$ cat src/rtl/cache_pkg.sv
// Shared sizes and sequencer state encoding for the cache line transfer path.
package cache_pkg;
    localparam int LINE_W     = 512;
    localparam int WORD_W     = 32;
    localparam int ADDR_W     = 32;
    localparam int BEATS      = LINE_W / WORD_W;
    localparam int OFFSET_W   = 6;
    localparam int WORD_IDX_W = 4;
    localparam int WORD_LSB_W = $clog2(WORD_W);

    localparam logic [WORD_IDX_W-1:0] LAST_BEAT = WORD_IDX_W'(BEATS - 1);

    typedef enum logic [1:0] {
        IDLE = 2'd0,
        WB   = 2'd1,
        FILL = 2'd2,
        DONE = 2'd3
    } xfer_state_e;
endpackage

$ cat src/rtl/line_word_mux.sv
// Picks one 32-bit word out of a 512-bit cache line.
module line_word_mux
    import cache_pkg::*;
(
    input  logic [LINE_W-1:0]     line,
    input  logic [WORD_IDX_W-1:0] idx,
    output logic [WORD_W-1:0]     word
);
    assign word = line[{idx, {WORD_LSB_W{1'b0}}} +: WORD_W];
endmodule

$ cat src/rtl/cache_block_xfer_seq.sv
// Sequences a 64-byte write-back and/or refill as 16 single-word bus beats.
// CACHE_XFER_CRITICAL_WORD_FIRST_EN: refill starts at the requested word and pulses early_valid.
module cache_block_xfer_seq
    import cache_pkg::*;
(
    input  logic              clk,
    input  logic              rst_b,
    input  logic              req_read,
    input  logic              req_write,
    input  logic [ADDR_W-1:0] fill_addr,
    input  logic [ADDR_W-1:0] wb_addr,
    input  logic [LINE_W-1:0] wb_data,
    output logic [LINE_W-1:0] fill_data,
    output logic              busy,
    output logic              done,
    output logic [WORD_W-1:0] early_word,
    output logic              early_valid,
    output logic              bus_req,
    output logic              bus_we,
    output logic [ADDR_W-1:0] bus_addr,
    output logic [WORD_W-1:0] bus_wdata,
    input  logic [WORD_W-1:0] bus_rdata,
    input  logic              bus_ack,
    output logic [1:0]        state_dbg
);
    xfer_state_e                  state;
    logic [WORD_IDX_W-1:0]        cnt;
    logic [WORD_IDX_W-1:0]        start_q;
    logic [WORD_IDX_W-1:0]        start;
    logic [WORD_IDX_W-1:0]        idx;
    logic [ADDR_W-OFFSET_W-1:0]   fill_line_q;
    logic [ADDR_W-OFFSET_W-1:0]   wb_line_q;
    logic [LINE_W-1:0]            wb_data_q;
    logic                         rd_q;
    logic [WORD_W-1:0]            wb_word;
    logic                         unused_addr_bits;

`ifdef CACHE_XFER_CRITICAL_WORD_FIRST_EN
    assign start = start_q;
`else
    assign start       = '0;
    assign early_valid = 1'b0;
    assign early_word  = '0;
`endif

    assign idx       = start + cnt;
    assign busy      = (state != IDLE);
    assign state_dbg = state;
    assign unused_addr_bits = ^{fill_addr[1:0], wb_addr[OFFSET_W-1:0], start_q};

    line_word_mux u_wb_mux (
        .line (wb_data_q),
        .idx  (cnt),
        .word (wb_word)
    );

    // Beat address/data derive from registers that only move on an ack,
    // so they stay stable across any number of stall cycles.
    always_comb begin
        bus_we    = 1'b0;
        bus_addr  = '0;
        bus_wdata = '0;
        case (state)
            WB: begin
                bus_we    = 1'b1;
                bus_addr  = {wb_line_q, cnt, 2'b00};
                bus_wdata = wb_word;
            end
            FILL:    bus_addr = {fill_line_q, idx, 2'b00};
            default: ;
        endcase
    end

    always_ff @(posedge clk or negedge rst_b) begin
        if (!rst_b) begin
            state       <= IDLE;
            cnt         <= '0;
            start_q     <= '0;
            fill_line_q <= '0;
            wb_line_q   <= '0;
            wb_data_q   <= '0;
            rd_q        <= 1'b0;
            fill_data   <= '0;
            done        <= 1'b0;
            bus_req     <= 1'b0;
`ifdef CACHE_XFER_CRITICAL_WORD_FIRST_EN
            early_valid <= 1'b0;
            early_word  <= '0;
`endif
        end else begin
            done <= 1'b0;
`ifdef CACHE_XFER_CRITICAL_WORD_FIRST_EN
            early_valid <= 1'b0;
`endif
            case (state)
                IDLE: begin
                    if (req_write || req_read) begin
                        fill_line_q <= fill_addr[ADDR_W-1:OFFSET_W];
                        start_q     <= fill_addr[OFFSET_W-1:2];
                        wb_line_q   <= wb_addr[ADDR_W-1:OFFSET_W];
                        wb_data_q   <= wb_data;
                        rd_q        <= req_read;
                        cnt         <= '0;
                        state       <= req_write ? WB : FILL;
                    end
                end
                WB: begin
                    if (!bus_req) begin
                        bus_req <= 1'b1;
                    end else if (bus_ack) begin
                        cnt <= cnt + 4'd1;
                        if (cnt == LAST_BEAT) begin
                            // bus_req stays up into FILL so the refill follows without a gap
                            if (rd_q) begin
                                state <= FILL;
                            end else begin
                                state   <= DONE;
                                bus_req <= 1'b0;
                                done    <= 1'b1;
                            end
                        end
                    end
                end
                FILL: begin
                    if (!bus_req) begin
                        bus_req <= 1'b1;
                    end else if (bus_ack) begin
                        fill_data[{idx, {WORD_LSB_W{1'b0}}} +: WORD_W] <= bus_rdata;
                        cnt <= cnt + 4'd1;
`ifdef CACHE_XFER_CRITICAL_WORD_FIRST_EN
                        if (cnt == '0) begin
                            early_valid <= 1'b1;
                            early_word  <= bus_rdata;
                        end
`endif
                        if (cnt == LAST_BEAT) begin
                            state   <= DONE;
                            bus_req <= 1'b0;
                            done    <= 1'b1;
                        end
                    end
                end
                DONE:    state <= IDLE;
                default: state <= IDLE;
            endcase
        end
    end
endmodule

$ cat config.mk
export PLATFORM = asap7
export DESIGN_NAME = cache_block_xfer_seq
export DESIGN_NICKNAME = d
export VERILOG_FILES = /design/src/rtl/cache_pkg.sv /design/src/rtl/line_word_mux.sv /design/src/rtl/cache_block_xfer_seq.sv
export SDC_FILE = /design/constraint.sdc
export NUM_CORES = 2
export LEC_CHECK = 0
export BUFFER_PORTS_ARGS = -buffer_cell BUFx4_ASAP7_75t_R
export CORE_AREA = 1 1 42 42.2
export CORNER = BC
export CTS_CLUSTER_SIZE = 28
export DETAILED_ROUTE_END_ITERATION = 6
export DIE_AREA = 0 0 43 43.2
export PLACE_DENSITY = 0.65
export SYNTH_ARGS = -nofsm -noshare
export SYNTH_HDL_FRONTEND = slang
export SYNTH_SLANG_ARGS = --single-unit
$ cat constraint.sdc
# times in ps, capacitances in fF
create_clock -name clk -period 460 [get_ports clk]
set_clock_uncertainty 15 [all_clocks]
set_input_delay 69 -clock clk [delete_from_list [all_inputs] [get_ports clk]]
set_output_delay 69 -clock clk [all_outputs]
set_load 10 [all_outputs]
==> reports/qor.yml <==
timing:
  rsz0062_at_grt: "true"
  hold_viol: 0
  setup_ws_ps: 2.972
  period_share_pct: 99.35
  tightest_slew_ps: 292.1
  final-max-slew-violation-count: 0
  period_needed_ps: 457.0
  relSlewSlack_pct: 8.725
  tns_ps: 0
  finalSetupViolCount: 0
  fmax_mhz: 2188
cells_and_area:
  syn2layout_area_growth_pct: 36.28
  fin_area_um2: 1023
  n_antenna_cell: 0
  final_nets: 9081
  final_layout_size_suffix_gt1_share_pct: 41.05
  finish.utilization_pct: 60.93
power:
  clockPowerShare_pct: 15.6
  seq_power_share_pct: 33.3
  power_density_nw_per_um2: 17190
  internal-power_mw: 10.51
  peakVddDrop_mv: 6.875
  switchingPower_mw: 7.084
  power_mw: 17.59
  power_frac_comb_pct: 51.0
  p_leak_nw: 555.9
  swShare_pct: 40.27
floorplanning:
  die_y_um: 43.20
  dieWidth_um: 43
  ios: 1228
  initial_core_util_pct: 44.71
  rows: 152
  die-area_um2: 1858
  coreArea_um2: 1680
detailed_routing:
  drt-total-wl_mm: 24.96
  drt_iter0_drc: 1688
  route.detailed.drc: 0
  first_pass_iters: 4
  antenna_left: 0
  avgViaCountPerCell: 6.992
  route.vias.total: 62180
  wire_per_inst_um: 2.807
global_routing:
  grt_overflow: 0
  grt_pass1_wl_mm: 35.27
  grt_pass1_vias: 55190
  globalRouteTotalUtil_pct: 15.64
  grt_max_degree: 98
clock_tree:
  cts_buffers: 57
  clock_path_buffers: 3
  clkLatencyLatePin_ps: 86
  cts-root-buf: "BUFx8"
  ctsHtreeMaxLevel: 2
  cts_tree: "done"
  cts.sinks: 1085
  clk_pin_slew_worst_paths_ps: 17
logic_synthesis:
  syn_area_per_cell_um2: 0.1440
  ys_seq_area_share_pct: 54.77
  yosysTopAreaCell: "DFFASRHQNx1"
  netlist_area_um2: 751.0
  synth-main-ff-cell: "DFFASRHQNx1"
  synth.top_cells.by_area: "DFFASRHQNx1, AO21x1, NOR2x1"
  synth.top_cell.area_share_pct: 54.77
  ys_ff_latch: 1085
  synthArstFlopShare_pct: 100.0
  synthCells: 5215
  ys.warnings.count: 1
  synth_cell_types: 33
setup_path:
  crit_arrival_ps: 373
  cp-end-kind: "output port"
  crit_required_ps: 376
  critPathKind: "flop to output port"
  cp-start-kind: "flop"
  cp_max_fo: 72
place:
  hpwl_mm: 18.00
  portBuffers: 1180
  placed_cell_area_um2: 911.0
  place_congestion: 0.6022
  preCtsSetupSlack_ps: 67.79
min_path:
  hp-class: "input port to flop"
run_status:
  status: "completed"
flow_run:
  cap_violations: 0
[final timing paths]
kind | start | to | slack [ps] | depth (start not counted)
worst min register to register | fill_data[303] | fill_data[303] | 25 | 1
worst min-delay path | bus_rdata[10] | fill_data[266] | 8 | 3
worst max-delay path | cnt[1] | bus_wdata[20] | 3 | 6
worst max register to register | cnt[2] | fill_data[416] | 115 | 7
min in group asynchronous | rst_b | fill_data[79] | 18 | 4
max in group asynchronous | rst_b | fill_data[335] | 271 | 5
[kinds of logic after synthesis]
kind of cell	share of synthesized area, %
other	0.01165
DFF	54.77
buffers and inverters	9.008
and+or+nand+nor	17.14
AOI/OAI and AO/OA	19.01
xor gates and xnor gates	0.06407
[registers in the layout (all words and copies together), names as in the netlist]
name and count:
state_dbg 2, done 1, wb_line_q 26, wb_data_q 512, bus_req 1, cnt 4, rd_q 1, fill_data 512
fill_line_q 26
[per-layer routing]
metal | GRT usage (%) | vias up | routed length [µm]
M1 | - | 21830 | -
M2 | 33.86 | 34250 | 7755
M3 | 32.18 | 5295 | 12070
M4 | 7.370 | 799 | 4113
M5 | 3.599 | 4 | 1022
M6 | 0 | 0 | 1
M7 | 0 | - | 0
[cell usage in the layout (no fill, tap or decap), types with 3 or more instances in the layout]
cell         instances
INVx1              776
BUFx6f              38
OR4x1               32
AOI21x1              5
AND4x2               3
BUFx4             1180
OAI22x1             26
OR3x1                5
OA211x2            193
AND3x1              44
INVx4                7
INVx3                5
AO21x1             954
BUFx2             1193
XNOR2x2              3
TIELOx1             35
NAND2x1            451
INVx2                3
AND4x1               4
AO222x2             32
DFFASRHQNx1       1085
AND2x2             394
OR4x2                4
BUFx3               79
BUFx16f             54
OA21x2             256
BUFx12              11
NOR2x1             507
BUFx8               19
TIEHIx1           1085
[power by group through the flow]
stage	Clock, mW	Combinational (mW)	Sequential (mW)
floorplan	0	6.54	5.83
global placement	0	8.29	5.93
detailed placement	0	8.32	5.94
CTS	2.75	8.91	5.86
global route	2.85	9.26	5.92
finish	2.75	8.98	5.86
[metrics by stage]
step	hold WS, ps	instances
after global placement	24.37	7598
final	7.608	8893
after global routing	0.8000	8893
after detailed placement	25.06	7598
after floorplan	23.10	6333
after CTS	0.009770	8892
[what timing repair did]
item	CTS	global route
endpoints found under the hold margin	870	0
hold buffers	1187	0
gates resized for setup	3	10
setup buffers	4	1
endpoints found under the setup margin	32	20
pin swaps	0	6
[synthesized netlist by cell type (3+ instances only)]
library cell,number
OR4x1,36
BUFx4f,8
BUFx6f,14
OA21x2,256
AND4x1,7
BUFx3,58
BUFx12f,6
OR3x1,7
AO222x2,32
DFFASRHQNx1,1085
OR5x1,3
AO21x1,955
OAI22x1,26
BUFx2,325
AND3x1,46
NOR2x1,507
AND2x2,397
OA211x2,193
INVx1,777
AOI21x1,5
XNOR2x2,3
AND5x1,3
NAND2x1,451
[critical path, cell delays in order, from the launching register on]
cell	delay [ps]
DFFASRHQNx1	46
BUFx6f	22
BUFx6f	29
OA211x2	52
AO21x1	20
AO222x2	32
BUFx4	27
[area by class of cell]
| cell class | instances | area, µm² |
|---|---|---|
| clock buffers | 89 | 23.42 |
| clock inverters | 14 | 1.706 |
| fillers | 8688 | 656.4 |
| inverters | 781 | 34.35 |
| multi-input cells | 2936 | 272.5 |
| flip-flops and latches | 1085 | 411.3 |
| well taps | 381 | 11.11 |
| tie cells | 1120 | 48.99 |
| repair buffers | 2487 | 220.1 |
Note: power is estimated with default switching activity, not from simulation.
